<file path="config.mk">
export PLATFORM = ihp-sg13g2
export DESIGN_NAME = eda_push_queue
export DESIGN_NICKNAME = d
export VERILOG_FILES = /design/src/rtl/eda_pkg.sv /design/src/rtl/eda_sync_fifo.sv /design/src/rtl/eda_push_queue.sv
export VERILOG_INCLUDE_DIRS = /design/src /design/src/rtl
export SDC_FILE = /design/constraint.sdc
export NUM_CORES = 1
export LEC_CHECK = 0
export CORE_MARGIN = 25
export CORE_UTILIZATION = 54
export DETAILED_ROUTE_END_ITERATION = 16
export DONT_BUFFER_PORTS = 1
export GPL_ROUTABILITY_DRIVEN = 1
export PLACE_DENSITY_LB_ADDON = 0.1
export SETUP_SLACK_MARGIN = 0.05
export SLEW_MARGIN = 20
export SYNTH_ARGS = -nofsm -noshare
export SYNTH_HDL_FRONTEND = slang
export SYNTH_SLANG_ARGS = --single-unit
</file>
<file path="constraint.sdc">
create_clock -name clk -period 2.6 [get_ports clk]
set_input_delay 0.13 -clock clk [delete_from_list [all_inputs] [get_ports clk]]
set_output_delay 0.13 -clock clk [all_outputs]
set_load 0.02 [all_outputs]
</file>
<file path="src/rtl/eda_global_define.svh">
// rtl/eda_global_define.svh - global image/window configuration macros
`ifndef EDA_GLOBAL_DEFINE_SVH
`define EDA_GLOBAL_DEFINE_SVH

`define CFG_M            64
`define CFG_N            64
`define CFG_ADDR_WIDTH   12
`define CFG_WINDOW_WIDTH 9

`endif

</file>
<file path="src/rtl/eda_pkg.sv">
// rtl/eda_pkg.sv - shared serializer state and 3x3 window offset helpers
package eda_pkg;

  typedef enum logic {
    SER_IDLE   = 1'b0,
    SER_SERIAL = 1'b1
  } ser_state_e;

  // Mask bit k skips the centre (window index 4) of the 3x3 window.
  function automatic int unsigned bit_to_win(input int unsigned k);
    return (k < 4) ? k : k + 1;
  endfunction

  function automatic int win_dr(input int unsigned w);
    return int'(w / 3) - 1;
  endfunction

  function automatic int win_dc(input int unsigned w);
    return int'(w % 3) - 1;
  endfunction

endpackage

</file>
<file path="src/rtl/eda_sync_fifo.sv">
// rtl/eda_sync_fifo.sv - first-word-fall-through synchronous FIFO with flush
module eda_sync_fifo #(
  parameter int WIDTH = 8,
  parameter int DEPTH = 16
) (
  input  logic                       clk,
  input  logic                       reset_n,
  input  logic                       flush,
  input  logic                       wr_en,
  input  logic [WIDTH-1:0]           wr_data,
  input  logic                       rd_en,
  output logic [WIDTH-1:0]           rd_data,
  output logic                       full,
  output logic                       empty,
  output logic [$clog2(DEPTH+1)-1:0] count
);

  localparam int AW = $clog2(DEPTH);
  localparam int CW = $clog2(DEPTH + 1);

  logic [WIDTH-1:0] mem_q [DEPTH];
  logic [AW-1:0]    wr_ptr_q, rd_ptr_q;
  logic [CW-1:0]    count_q;
  logic             do_wr, do_rd;

  assign full    = (count_q == CW'(DEPTH));
  assign empty   = (count_q == '0);
  assign count   = count_q;
  assign rd_data = mem_q[rd_ptr_q];

  // Reads never bypass an empty FIFO; a write into a full FIFO needs a same-cycle read.
  assign do_rd = rd_en && !empty;
  assign do_wr = wr_en && (!full || do_rd);

  always_ff @(posedge clk or negedge reset_n) begin
    if (!reset_n) begin
      wr_ptr_q <= '0;
      rd_ptr_q <= '0;
      count_q  <= '0;
    end else if (flush) begin
      wr_ptr_q <= '0;
      rd_ptr_q <= '0;
      count_q  <= '0;
    end else begin
      if (do_wr) wr_ptr_q <= wr_ptr_q + AW'(1);
      if (do_rd) rd_ptr_q <= rd_ptr_q + AW'(1);
      case ({do_wr, do_rd})
        2'b10:   count_q <= count_q + CW'(1);
        2'b01:   count_q <= count_q - CW'(1);
        default: count_q <= count_q;
      endcase
    end
  end

  always_ff @(posedge clk) begin
    if (do_wr && !flush) mem_q[wr_ptr_q] <= wr_data;
  end

endmodule

</file>
<file path="src/rtl/eda_push_queue.sv">
// rtl/eda_push_queue.sv - serializes a 3x3 neighbour mask into a queue of pixel addresses
`include "eda_global_define.svh"

module eda_push_queue
  import eda_pkg::*;
#(
  parameter int M            = `CFG_M,
  parameter int N            = `CFG_N,
  parameter int ADDR_WIDTH   = `CFG_ADDR_WIDTH,
  parameter int WINDOW_WIDTH = `CFG_WINDOW_WIDTH,
  parameter int QUEUE_DEPTH  = 16
) (
  input  logic                             clk,
  input  logic                             reset_n,
  input  logic                             flush,
  input  logic                             push_valid,
  output logic                             push_ready,
  input  logic [WINDOW_WIDTH-2:0]          push_positions,
  input  logic [ADDR_WIDTH-1:0]            center_addr,
  output logic                             pop_valid,
  input  logic                             pop_ready,
  output logic [ADDR_WIDTH-1:0]            pop_addr,
  output logic [$clog2(QUEUE_DEPTH+1)-1:0] count,
  output logic                             overflow
);

  localparam int PW = WINDOW_WIDTH - 1;

  if (M * N > (1 << ADDR_WIDTH)) begin : g_addr_too_narrow
    $error("eda_push_queue: ADDR_WIDTH cannot address an M x N image");
  end

  ser_state_e            state_q;
  logic [PW-1:0]         mask_q, mask_d;
  logic [ADDR_WIDTH-1:0] center_q;
  logic                  overflow_q;

  logic                  fifo_full, fifo_empty, fifo_wr, fifo_rd;
  logic [ADDR_WIDTH-1:0] wr_addr;
  logic [PW-1:0]         low_onehot;
  logic                  last_bit, accept, new_mask;
  int                    low_idx;
  int                    offset;

  always_comb begin
    low_idx = 0;
    for (int k = PW - 1; k >= 0; k--) begin
      if (mask_q[k]) low_idx = k;
    end
  end

  // Neighbour offset wraps modulo 2**ADDR_WIDTH; the mask already excludes off-image pixels.
  always_comb begin
    offset  = win_dr(bit_to_win(unsigned'(low_idx))) * N
            + win_dc(bit_to_win(unsigned'(low_idx)));
    wr_addr = center_q + ADDR_WIDTH'(offset);
  end

  assign low_onehot = mask_q & (~mask_q + PW'(1));
  assign mask_d     = mask_q & ~low_onehot;
  assign last_bit   = (mask_d == '0);

  assign fifo_rd    = pop_ready && !fifo_empty && !flush;
  assign fifo_wr    = (state_q == SER_SERIAL) && (!fifo_full || fifo_rd) && !flush;
  assign push_ready = (state_q == SER_IDLE) || (fifo_wr && last_bit);
  assign accept     = push_valid && push_ready;
  assign new_mask   = accept && (push_positions != '0);

  always_ff @(posedge clk or negedge reset_n) begin
    if (!reset_n) begin
      state_q    <= SER_IDLE;
      mask_q     <= '0;
      center_q   <= '0;
      overflow_q <= 1'b0;
    end else if (flush) begin
      state_q    <= SER_IDLE;
      mask_q     <= '0;
      overflow_q <= 1'b0;
    end else begin
      if (fifo_wr && fifo_full && !fifo_rd) overflow_q <= 1'b1;
      case (state_q)
        SER_IDLE: begin
          if (new_mask) begin
            mask_q   <= push_positions;
            center_q <= center_addr;
            state_q  <= SER_SERIAL;
          end
        end
        SER_SERIAL: begin
          if (fifo_wr) begin
            if (!last_bit) begin
              mask_q <= mask_d;
            end else if (new_mask) begin
              mask_q   <= push_positions;
              center_q <= center_addr;
            end else begin
              mask_q  <= '0;
              state_q <= SER_IDLE;
            end
          end
        end
        default: state_q <= SER_IDLE;
      endcase
    end
  end

  eda_sync_fifo #(
    .WIDTH(ADDR_WIDTH),
    .DEPTH(QUEUE_DEPTH)
  ) u_fifo (
    .clk    (clk),
    .reset_n(reset_n),
    .flush  (flush),
    .wr_en  (fifo_wr),
    .wr_data(wr_addr),
    .rd_en  (fifo_rd),
    .rd_data(pop_addr),
    .full   (fifo_full),
    .empty  (fifo_empty),
    .count  (count)
  );

  assign pop_valid = !fifo_empty;
  assign overflow  = overflow_q;

endmodule

</file>
# Yosys cells after proc, flatten, opt, wreduce, memory -nomap -nowiden
# Memories as Yosys holds them, arrays and structs flattened.
# Index checks and enable logic that the tools add are counted.
[classes] n_addsub=10 n_div=2 magnitude_cmp=1 eq_ne=7 n_mux=34 n_bitwise=6 reduce_logical=28
[ops] op="two-way mux 32 bit" count=6
[ops] op="two-way mux 8 bit" count=5
[ops] op="two-way mux 12 bit" count=3
[ops] op="adder 32 x 1 -> 32 bit, second input constant" count=1
[ops] op="divider 32 x 2 -> 32 bit, second input constant" count=1
[ops] op="< comparator 32 x 3 -> 1 bit, second input constant" count=1
[ops] op="modulo 32 x 2 -> 32 bit, second input constant" count=1
[ops] op="adder 12 bit" count=2
[ops] op="case mux 12 bit (2 select lines)" count=1
[ops] op="bitwise AND 8 bit" count=2
[ops] op="two-way mux 4 bit" count=4
[ops] op="inverter 8 bit" count=2
[ops] op="case mux 8 bit (2 select lines)" count=1
[ops] op="logical AND 1 bit" count=12
[ops] op="subtractor 12 x 2 -> 12 bit, second input constant" count=1
[ops] op="case mux 5 bit (2 select lines)" count=1
[ops] op="two-way mux 3 bit" count=3
[ops] op="adder 4 x 1 -> 4 bit, second input constant" count=2
[ops] op="adder 8 x 1 -> 8 bit, second input constant" count=1
[ops] op="zero test 8 bit" count=1
[ops] op="two-way mux 1 bit" count=8
[ops] op="nonzero test 8 bit" count=1
[ops] op="nonzero test 2 bit" count=3
[ops] op="subtractor 6 x 2 -> 6 bit, second input constant" count=1
[ops] op="17 further kinds" count=24
[totals] regBits=35 ramBits=192 in_bits=25 output_inout_bits=20 word_cells=96 n_memories=1
[memory_table] name="u_fifo.mem_q" depth=16 width=12 read_ports=1 rd_clocked_by_memory_dff=0 wr=1 line_no="eda_sync_fifo.sv:21" source="logic [WIDTH-1:0] mem_q [DEPTH];"

# Depth between registers and ports, before layout
# Gate-level depths: netlist (run 1).
[depth] ltp_word=16 ltp_mapped=16 mapped_depth_nobuf=8

# Cells and area by module
# From an unflattened synthesis (run 1), not the netlist that was laid out.
[unflattened] hier_cells=844 area_unflattened_um2=20827.3
[by_module_without_submodules] mod="eda_sync_fifo" instances=1 cells_per_inst=629 area_per_inst_um2=17675.8 seq_area_each_um2=10042.7
[by_module_without_submodules] mod="eda_push_queue" instances=1 cells_per_inst=215 area_per_inst_um2=3151.5 seq_area_each_um2=1077.8

# Worst setup path after synthesis (run 1)
# No wires, ideal clock.
[synth_timing] path_type="register to register" startpoint="register mask_q[3]" endpoint="memory u_fifo.mem_q[0][4] (netlist name)" setup_ns=0.123 arrival_ns=1.805 required_ns=2.477 setup_slack_ns=0.671 stages_incl_launch_ff=14 n_path_buf=5 path_cell_list="dfrbpq_1 buf_8 nor4_2 and2_1 buf_8 and4_1 buf_8 or3_1 buf_8 and4_2 a21oi_2 xnor2_1 buf_4 o21ai_1"
[synth_between] elab_chain_cells=10 elab_cells_between_ends=11 classes_between="4 x add/sub; 1 x div; 1 x order compare; 5 x mux"
[synth_lines] element="start: declaration" line_no="eda_push_queue.sv:34" source="logic [PW-1:0] mask_q, mask_d;"
[synth_lines] element="start signal: assignment" line_no="eda_push_queue.sv:84" source="mask_q <= push_positions;"
[synth_lines] element="start signal: assignment" line_no="eda_push_queue.sv:92" source="mask_q <= mask_d;"
[synth_lines] element="start signal: assignment" line_no="eda_push_queue.sv:94" source="mask_q <= push_positions;"
[synth_lines] element="two-way mux 32 bit * (4 in a row)" line_no="eda_push_queue.sv:48" source="if (mask_q[k]) low_idx = k;"
[synth_lines] element="adder 32 x 1 -> 32 bit / < comparator 32 x 3 -> 1 bit (equally long branches)" line_no="eda_pkg.sv:11" source="return (k < 4) ? k : k + 1;"
[synth_lines] element="two-way mux 32 bit *" line_no="eda_pkg.sv:11"
[synth_lines] element="modulo 32 x 2 -> 32 bit *" line_no="eda_pkg.sv:19" source="return int'(w % 3) - 1;"
[synth_lines] element="subtractor 12 x 2 -> 12 bit *" line_no="eda_pkg.sv:19"
[synth_lines] element="adder 12 bit *" line_no="eda_push_queue.sv:55" source="+ win_dc(bit_to_win(unsigned'(low_idx)));"
[synth_lines] element="adder 12 bit *" line_no="eda_push_queue.sv:56" source="wr_addr = center_q + ADDR_WIDTH'(offset);"
[synth_lines] element="end: declaration" line_no="eda_sync_fifo.sv:21"
# Mark *: on every way between the ends. The rest lies on a longest branch, timed or not.

# Final worst setup path (run 1)
[layout_timing] startpoint="register mask_q[0]" endpoint="memory u_fifo.mem_q[12][9] (netlist name)"
[layout_between] elab_chain_cells=7 elab_cells_between_ends=10 classes_between="5 x add/sub; 2 x div; 1 x order compare; 2 x mux"
[layout_lines] element="two-way mux 32 bit *" line_no="eda_push_queue.sv:48"
[layout_lines] element="adder 32 x 1 -> 32 bit / < comparator 32 x 3 -> 1 bit (equally long branches)" line_no="eda_pkg.sv:11"
[layout_lines] element="two-way mux 32 bit *" line_no="eda_pkg.sv:11"
[layout_lines] element="modulo 32 x 2 -> 32 bit / divider 32 x 2 -> 32 bit (equally long branches)" line_no="eda_pkg.sv:19, eda_pkg.sv:15"
[layout_lines] element="subtractor 12 x 2 -> 12 bit / subtractor 6 x 2 -> 6 bit (equally long branches)" line_no="eda_pkg.sv:19, eda_pkg.sv:15"
[layout_lines] element="adder 12 bit *" line_no="eda_push_queue.sv:55"
[layout_lines] element="adder 12 bit *" line_no="eda_push_queue.sv:56"
# Marks and branches as above.

==> impl_metrics.tcl, run 1 <==
set metrics [dict create \
    final_hold_viol_count 0 \
    antenna_cells 0 \
    vias 10363 \
    multiInputGateArea_sq_mm 0.0111 \
    synthTopCellsByCount "dfrbpq_1, nand2_1, nor2_1" \
    synth_top_cell_area_share_pct 46.9 \
    netSwitchingFraction_pct 23.5 \
    routed_via_density 6.50 \
    layout_min_cycle_time_ns 2.32 \
    reg2reg_to "u_fifo.mem_q[12][9]" \
    nets 1618 \
    rsz0062_at_grt "false" \
    synth_warnings 1 \
    hold_path_depth 3 \
    core_sq_mm 0.0434 \
    combPwrFrac_pct 23.1 \
    wl_metal4_mm 2.41 \
    layout-drive-gt1-share_pct 4.76 \
    max_freq_ghz 0.430 \
    tap_cells 0 \
    grt_pass1_vias 10436 \
    start_kind "flip-flop" \
    synth_top_flop_cell "dfrbpq_1" \
    num_rows 55 \
    syn_to_final_growth_pct 14.7 \
    synth_cell_types 36 \
    p_per_area_mw_per_mm2 411 \
    die_w_microns 260 \
    final_max_slew_viol_count 0 \
    portBuffers 0 \
    grt_pass1_wl_mm 74.6 \
    globalRouteOverflowTotal 0 \
    ff2ff_setup_slack_ns 0.28 \
    first_pass_iters 5 \
    antenna_found_initial 0 \
    tns_ns 0 \
    placed_cells 1522 \
    crit_end "u_fifo.mem_q[12][9]" \
    synth_seq_cells 227 \
    first_iter_violations 549 \
    cp-end-kind "flip-flop" \
    peakVddDrop_mv 11.4 \
    relSlewSlack_pct 76.6 \
    p_leak_nw 1170 \
    yosys.area.top_type "dfrbpq_1" \
    drv_fanout 0 \
    status "complete, no violations" \
    yosysSeqAreaShare_pct 46.9 \
    drv_cap 0 \
    initial_core_util_pct 54.7 \
    ant_nets 0 \
    die-area_sq_mm 0.0674 \
    setup_violations 0 \
    syn_area_sq_mm 0.0237 \
    cts_tree "built" \
    fin_crit_sh_pct 89.4 \
    clkTransAtPathRegs_ns 0.03 \
    p_seq_share_pct 48.5 \
    globalplace.congestion 0.493 \
    internal_power_mw 8.55 \
    syn_inst 1307 \
    arrival_ns 2.48 \
    clock-sinks 227 \
    clock_latency_ns 0.30 \
    reg2regPathDepth 11 \
    dp_hpwl_mm 36.1 \
    worst_slew_pin_slew_ns 0.586 \
    critPathLaunch "mask_q[0]" \
    critPathMaxFanout 8 \
    routed.top_layer "Metal4" \
    critPathKind "flip-flop to flip-flop" \
    timing.rr.start "mask_q[0]" \
    cp.required_ns 2.76 \
    yosysMostFrequentCell "dfrbpq_1" \
    wl_metal3_mm 22.7 \
    drt-metal2-wl_mm 23.6 \
    ctsRootBufferMaster "buf_8" \
    finalClockSkew_ns 0.0146 \
    dieHeight_microns 260 \
    fillers 2147 \
    hold_path_class "primary input to flip-flop" \
    final_util_pct 62.7 \
    instances_no_fill 1595 \
    seq_area_sq_mm 0.0111 \
    cts_buffers 38 \
    p_sw_mw 2.63 \
    io_pins 45 \
    grt_max_degree 36 \
    h-tree-depth 3 \
    power_frac_clock_pct 28.4 \
    wl_mm 48.8 \
    grt_use_total_pct 9.40 \
    clockBufferDepth 3 \
    postSynthAreaPerCell_sq_um 18.2 \
    drt-wirelength-per-cell_microns 30.6 \
    drt_drc_violations_left 0 \
    synth.area.top_cells "dfrbpq_1, mux4_1, mux2_1" \
    ctsResizeCount 0 \
]
## sequential cells by signal (all words and copies together), names as in the netlist
signal and cells:
u_fifo.count 5, center_q 12, u_fifo.wr_ptr_q 4, mask_q 8, u_fifo.rd_ptr_q 4, state_q 1, overflow 1, u_fifo.mem_q 192
## per-stage QoR
step / instance area, sq um / setup slack (ns) / hold WS (ns) / total power [mW]
6_report: 27200 / 0.277 / 0.0481 / 11.2
5_1_grt: 27200 / 0.0510 / 0.0227 / 11.6
4_1_cts: 27200 / 0.258 / 0.0198 / 11.2
3_5_place_dp: 25100 / 0.275 / 0.197 / 8.01
3_3_place_gp: 25100 / 0.309 / 0.194 / 7.98
2_1_floorplan: 25100 / 0.671 / 0.227 / 7.48
## worst max-delay path, cell delays in order (launching register included)
cell,delay [ns]
dfrbpq_1,0.20
buf_1,0.12
nor3_2,0.17
nand2_2,0.19
and4_1,0.20
nor2_1,0.22
a21oi_1,0.14
o21ai_1,0.32
buf_4,0.22
buf_1,0.17
or4_1,0.14
nand4_1,0.10
## area by class of cell
cell class | instances | share of cell area (%)
Timing Repair Buffer | 215 | 6.78
Inverter | 18 | 0.360
Multi-Input combinational cell | 901 | 40.6
Tie cell | 192 | 5.12
Clock buffer | 42 | 6.28
Sequential cell | 227 | 40.8
## how the worst min path moves through the flow
stage,start,to,slack [ns]
after global routing,pop_ready,u_fifo.rd_ptr_q[0],0.02
after CTS,pop_ready,u_fifo.rd_ptr_q[0],0.02
after floorplan,reset_n,center_q[0],0.23
after detailed placement,flush,overflow,0.20
after global placement,flush,overflow,0.19
final,pop_ready,u_fifo.rd_ptr_q[0],0.05
## power by group through the flow
stage	clock network, mW	registers, mW	logic [mW]
final	3.17	5.42	2.59
after global routing	3.33	5.46	2.80
after CTS	3.19	5.42	2.58
after detailed placement	0	5.46	2.55
after global placement	0	5.45	2.53
after floorplan	0	5.34	2.14
## cell families (layout without fill, tap and decap cells)
kind of cell	Yosys count	in the layout	synth area share, %
xor gates and xnor gates	27	27	1.65
muxes	153	153	16.7
buffers and inverters	178	275	6.51
and+or+nand+nor	551	551	21.3
other	1	192	0.0306
AOI/OAI and AO/OA	170	170	6.92
DFF	227	227	46.9
## placed cells by master, fill, tap and decap left out, types with 7 or more instances in the layout
| cell type | count |
|---|---|
| dfrbpq_1 | 227 |
| buf_8 | 10 |
| a22oi_1 | 20 |
| nor2_1 | 134 |
| or4_1 | 35 |
| buf_16 | 33 |
| nand2b_1 | 9 |
| mux2_1 | 93 |
| nand2_1 | 154 |
| o21ai_1 | 121 |
| or3_1 | 24 |
| nand3_1 | 41 |
| xnor2_1 | 14 |
| and2_1 | 11 |
| dlygate4sd3_1 | 23 |
| xor2_1 | 13 |
| or2_1 | 10 |
| buf_1 | 169 |
| nand4_1 | 91 |
| buf_2 | 18 |
| mux4_1 | 60 |
| inv_1 | 18 |
| a21o_1 | 7 |
| nor3_1 | 9 |
| tiehi | 192 |
| a21oi_1 | 15 |
## repair_timing
item	CTS	global route
endpoints found under the setup margin	0	9
endpoints found under the hold margin	70	0
hold buffers	23	0
setup buffers	0	1
## metal layers
metal / vias to the layer above / global-route usage, %
Metal1: 5301 / -
Metal2: 4785 / 22.3
Metal3: 277 / 15.7
Metal4: 0 / 0.284
Metal5: - / 0
Note: power is estimated with default switching activity, not from simulation.
==> inputs of run 2 (changes only) <==
--- a/config.mk
+++ b/config.mk
@@ -11,6 +11,7 @@
 export DETAILED_ROUTE_END_ITERATION = 16
 export DONT_BUFFER_PORTS = 1
 export GPL_ROUTABILITY_DRIVEN = 1
+export MAX_ROUTING_LAYER = Metal4
 export PLACE_DENSITY_LB_ADDON = 0.1
 export SETUP_SLACK_MARGIN = 0.05
 export SLEW_MARGIN = 20
==> impl_metrics.tcl, run 2 (synthesized netlist as in run 1, its figures left out) <==
set metrics [dict create \
    status "complete, no violations" \
    drv_cap 0 \
    antenna_cells 0 \
    grt_pass1_vias 10528 \
    worst_slew_pin_slew_ns 0.592 \
    whs_endpoint "u_fifo.rd_ptr_q[0]" \
    reg_top3 "u_fifo.mem_q x192, center_q x12, mask_q x8" \
    reg2reg_to "u_fifo.mem_q[10][3]" \
    p_per_area_mw_per_mm2 411 \
    p_leak_nw 1170 \
    die-area_sq_mm 0.0674 \
    layout-drive-gt1-share_pct 4.82 \
    internal_power_mw 8.56 \
    fillers 2146 \
    critPathKind "flip-flop to flip-flop" \
    placed_cells 1522 \
    critPathMaxFanout 8 \
    crit_buf_inv 2 \
    power_frac_clock_pct 28.4 \
    cts_buffers 38 \
    antenna_found_initial 0 \
    largest_reg_flops 192 \
    globalplace.congestion 0.607 \
    io_pins 45 \
    first_pass_iters 5 \
    drv_fanout 0 \
    clockBufferDepth 3 \
    wl_mm 48.7 \
    drt-wirelength-per-cell_microns 30.5 \
    combPwrFrac_pct 23.2 \
    nets 1619 \
    ant_nets 0 \
    path_delay_family "simple AND/OR/NAND/NOR gates" \
    largest-register "u_fifo.mem_q" \
    timing.hold.worst.start "pop_ready" \
    start_kind "flip-flop" \
    rsz0062_at_grt "false" \
    routed_via_density 6.50 \
    final_cell_mix "dfrbpq_1, tiehi, buf_1, nand2_1, nor2_1" \
    timing.rr.start "mask_q[2]" \
    final_max_slew_viol_count 0 \
    first_iter_violations 594 \
    instances_no_fill 1596 \
    num_rows 55 \
    cpMostUsedCell "buf_1" \
    layout_commonest_cell "dfrbpq_1" \
    cts_tree "built" \
    ff2ff_setup_slack_ns 0.31 \
    vias 10372 \
    clkTransAtPathRegs_ns 0.03 \
    h-tree-depth 3 \
    reg2regPathDepth 10 \
    grt_use_total_pct 13.0 \
    dp_hpwl_mm 36.1 \
    grt_max_degree 36 \
    ctsRootBufferMaster "buf_8" \
    layout_min_cycle_time_ns 2.29 \
    tns_ns 0 \
    clock_latency_ns 0.30 \
    finalClockSkew_ns 0.0146 \
    p_seq_share_pct 48.4 \
    netSwitchingFraction_pct 23.5 \
    hold_path_depth 3 \
    portBuffers 0 \
    globalRouteOverflowTotal 0 \
    core_sq_mm 0.0434 \
    arrival_ns 2.46 \
    fin_crit_sh_pct 88.2 \
    final_hold_viol_count 0 \
    syn_to_final_growth_pct 14.8 \
    path_cells "nor4_2, and2_1, and4_1, or3_1, and4_2, a21oi_1, xnor2_1, buf_1, buf_1, mux2_1" \
    drt_drc_violations_left 0 \
    p_sw_mw 2.63 \
    grt_pass1_wl_mm 74.7 \
    cp_slowest_cell "nor4_2" \
    cpPeakStageDelay_ns 0.32 \
    tap_cells 0 \
    relSlewSlack_pct 76.4 \
    max_freq_ghz 0.436 \
    dieHeight_microns 260 \
    peakVddDrop_mv 11.3 \
    cp-end-kind "flip-flop" \
    clock-sinks 227 \
    initial_core_util_pct 54.7 \
    setup_violations 0 \
    final_util_pct 62.8 \
    die_w_microns 260 \
    cp.required_ns 2.77 \
    hold_path_class "primary input to flip-flop" \
]
run 2: repair_timing:
action,CTS,global route
setup buffers,0,2
endpoints found under the hold margin,70,0
endpoints found under the setup margin,0,9
hold buffers,23,0
gates resized for setup,0,0
run 2: worst max path at each step:
stage,startpoint,end,slack [ns],depth (start not counted)
3_5_place_dp,mask_q[2],u_fifo.mem_q[12][11],0.28,10
2_1_floorplan,mask_q[3],u_fifo.mem_q[0][4],0.67,13
6_report,mask_q[2],u_fifo.mem_q[10][3],0.31,10
4_1_cts,mask_q[2],u_fifo.mem_q[12][11],0.26,10
5_1_grt,mask_q[0],u_fifo.mem_q[14][6],0.11,10
3_3_place_gp,mask_q[2],u_fifo.mem_q[12][11],0.31,10
run 2: layout make-up:
type	count	area, sq um	area share [%]
Clock buffer	42	1710	6.27
Inverter	18	98.0	0.360
Multi-Input combinational cell	901	11100	40.6
Sequential cell	227	11100	40.8
Tie cell	192	1390	5.11
Timing Repair Buffer	216	1870	6.87
run 2: per-layer routing:
metal	vias to the layer above	wire (microns)	GRT usage, %
Metal5	-	0	-
Metal4	0	2040	0.335
Metal3	266	22700	15.7
Metal2	4805	24000	22.3
Metal1	5301	-	-
run 2: power groups by stage:
stage          clock [mW]  sequential (mW)  combinational [mW]
5_1_grt              3.33             5.46                2.81
4_1_cts              3.19             5.42                2.58
2_1_floorplan           0             5.34                2.14
3_5_place_dp            0             5.46                2.55
6_report             3.17             5.42                2.60
3_3_place_gp            0             5.45                2.53
run 2: metrics by stage:
stage	instance area, sq um	total power [mW]	setup WS [ns]	hold slack (ns)
final	27200	11.2	0.306	0.0471
after global routing	27200	11.6	0.107	0.0265
after CTS	27200	11.2	0.258	0.0198
after detailed placement	25100	8.01	0.275	0.197
after global placement	25100	7.98	0.309	0.194
after floorplan	25100	7.48	0.671	0.227
run 2: worst register-to-register path, stage by stage, from the launching register on:
cell and delay (ns):
dfrbpq_1 0.24, nor4_2 0.32, and2_1 0.21, and4_1 0.22
or3_1 0.15, and4_2 0.23, a21oi_1 0.06, xnor2_1 0.18
buf_1 0.21, buf_1 0.21, mux2_1 0.14
==> inputs of run 3 (changes only) <==
--- a/config.mk
+++ b/config.mk
@@ -6,6 +6,7 @@
 export SDC_FILE = /design/constraint.sdc
 export NUM_CORES = 1
 export LEC_CHECK = 0
+export CORE_ASPECT_RATIO = 2
 export CORE_MARGIN = 25
 export CORE_UTILIZATION = 54
 export DETAILED_ROUTE_END_ITERATION = 16
==> impl_metrics.tcl, run 3 (synthesized netlist as in run 1, its figures left out) <==
set metrics [dict create \
    status "complete, no violations" \
    syn_to_final_growth_pct 16.4 \
    max_freq_ghz 0.437 \
    largest_reg_flops 192 \
    clockBufferDepth 3 \
    drt-metal2-wl_mm 24.7 \
    critPathLaunch "mask_q[3]" \
    drv_fanout 0 \
    wl_metal3_mm 18.2 \
    reg2regPathDepth 12 \
    hold_path_class "primary input to flip-flop" \
    final_hold_viol_count 0 \
    first_pass_iters 4 \
    setup_violations 0 \
    drv_cap 0 \
    grt_pass1_wl_mm 70.1 \
    p_per_area_mw_per_mm2 418 \
    p_leak_nw 1160 \
    drt_drc_violations_left 0 \
    setup_ws_ns 0.310 \
    initial_core_util_pct 54.6 \
    first_iter_violations 750 \
    wl_mm 44.8 \
    relSlewSlack_pct 78.8 \
    critPathMaxFanout 8 \
    ctsRootBufferMaster "buf_16" \
    dp_hpwl_mm 34.6 \
    tap_cells 0 \
    die_w_microns 198 \
    h-tree-depth 3 \
    layout_min_cycle_time_ns 2.29 \
    worst_slew_pin_slew_ns 0.531 \
    vias 10339 \
    final_util_pct 63.6 \
    ctsResizeCount 0 \
    cp.required_ns 2.73 \
    die-area_sq_mm 0.0687 \
    start_kind "flip-flop" \
    layout_commonest_cell "dfrbpq_1" \
    grt_max_degree 36 \
    hold_path_depth 2 \
    timing.rr.start "mask_q[3]" \
    dieHeight_microns 346 \
    ant_nets 0 \
    clkTransAtPathRegs_ns 0.02 \
    arrival_ns 2.42 \
    rsz0062_at_grt "false" \
    drt-wirelength-per-cell_microns 27.8 \
    wl_metal4_mm 1.92 \
    cts_buffers 38 \
    final_max_slew_viol_count 0 \
    globalplace.congestion 0.620 \
    antenna_cells 0 \
    cts_tree "built" \
    layout-drive-gt1-share_pct 5.03 \
    final_cell_mix "dfrbpq_1, tiehi, buf_1, nand2_1, nor2_1" \
    core_sq_mm 0.0434 \
    dp_slack_ns 0.230 \
    finalClockSkew_ns 0.00707 \
    reg_top3 "u_fifo.mem_q x192, center_q x12, mask_q x8" \
    critPathKind "flip-flop to flip-flop" \
    peakVddDrop_mv 5.64 \
    grt_use_total_pct 11.9 \
    cp-end-kind "flip-flop" \
    timing.hold.worst.start "push_valid" \
    num_rows 78 \
    tns_ns 0 \
    clock-sinks 227 \
    globalRouteOverflowTotal 0 \
    nets 1633 \
    grt_pass1_vias 10309 \
    clock_latency_ns 0.26 \
    antenna_found_initial 0 \
    portBuffers 0 \
    fin_crit_sh_pct 88.1 \
    io_pins 45 \
    routed_via_density 6.42 \
    largest-register "u_fifo.mem_q" \
]
-- run 3: worst paths after layout --
kind | end | slack (ns)
worst max-delay path | u_fifo.mem_q[0][11] | 0.31
worst min-delay path | state_q | 0.06
worst max register to register | u_fifo.mem_q[0][11] | 0.31
worst min register to register | u_fifo.mem_q[12][7] | 0.28
max in group asynchronous | u_fifo.count[1] | 1.39
min in group asynchronous | center_q[8] | 0.50
-- run 3: repair_timing --
action | in CTS | in global routing
setup endpoints to repair | 0 | 32
hold buffers | 22 | 0
endpoints found under the hold margin | 70 | 0
setup buffers | 0 | 12
-- run 3: power by group --
group	internal [mW]	switching (mW)	total (mW)
sequential	5.22	0.180	5.40
combinational	1.33	1.36	2.69
clock	2.35	1.10	3.45
total	8.90	2.64	11.5
-- run 3: final cells by class --
cell class                 count  area, sq um
fill                        2110        15800
sequential                   227        11100
tie                          192         1390
timing repair buffer         230         2040
multi-input combinational    901        11100
clock buffer                  42         1910
inverter                      18         98.0
-- run 3: worst max-delay path: stages, from the launching register on --
cell and delay, ns:
dfrbpq_1 0.18, buf_1 0.13, or2_1 0.16, a221oi_1 0.28, buf_1 0.21, nand3_1 0.10
and3_1 0.19, or4_1 0.20, a221oi_1 0.09, buf_1 0.20, buf_1 0.21, or3_1 0.13
nand3_1 0.07
-- run 3: per-stage QoR --
stage	instances	hold WS (ns)	power, mW	instance area, sq um
3_3_place_gp	1524	0.206	7.97	25200
2_1_floorplan	1498	0.227	7.48	25100
6_report	1610	0.0570	11.5	27600
4_1_cts	1590	0.0236	11.5	27400
5_1_grt	1610	0.0110	12.0	27600
3_5_place_dp	1526	0.213	8.03	25200
-- run 3: per-layer routing --
layer	global-route usage, %	share of wire (%)
Metal2	22.8	55
Metal3	12.4	41
Metal4	0.311	4.3
Metal5	-	0
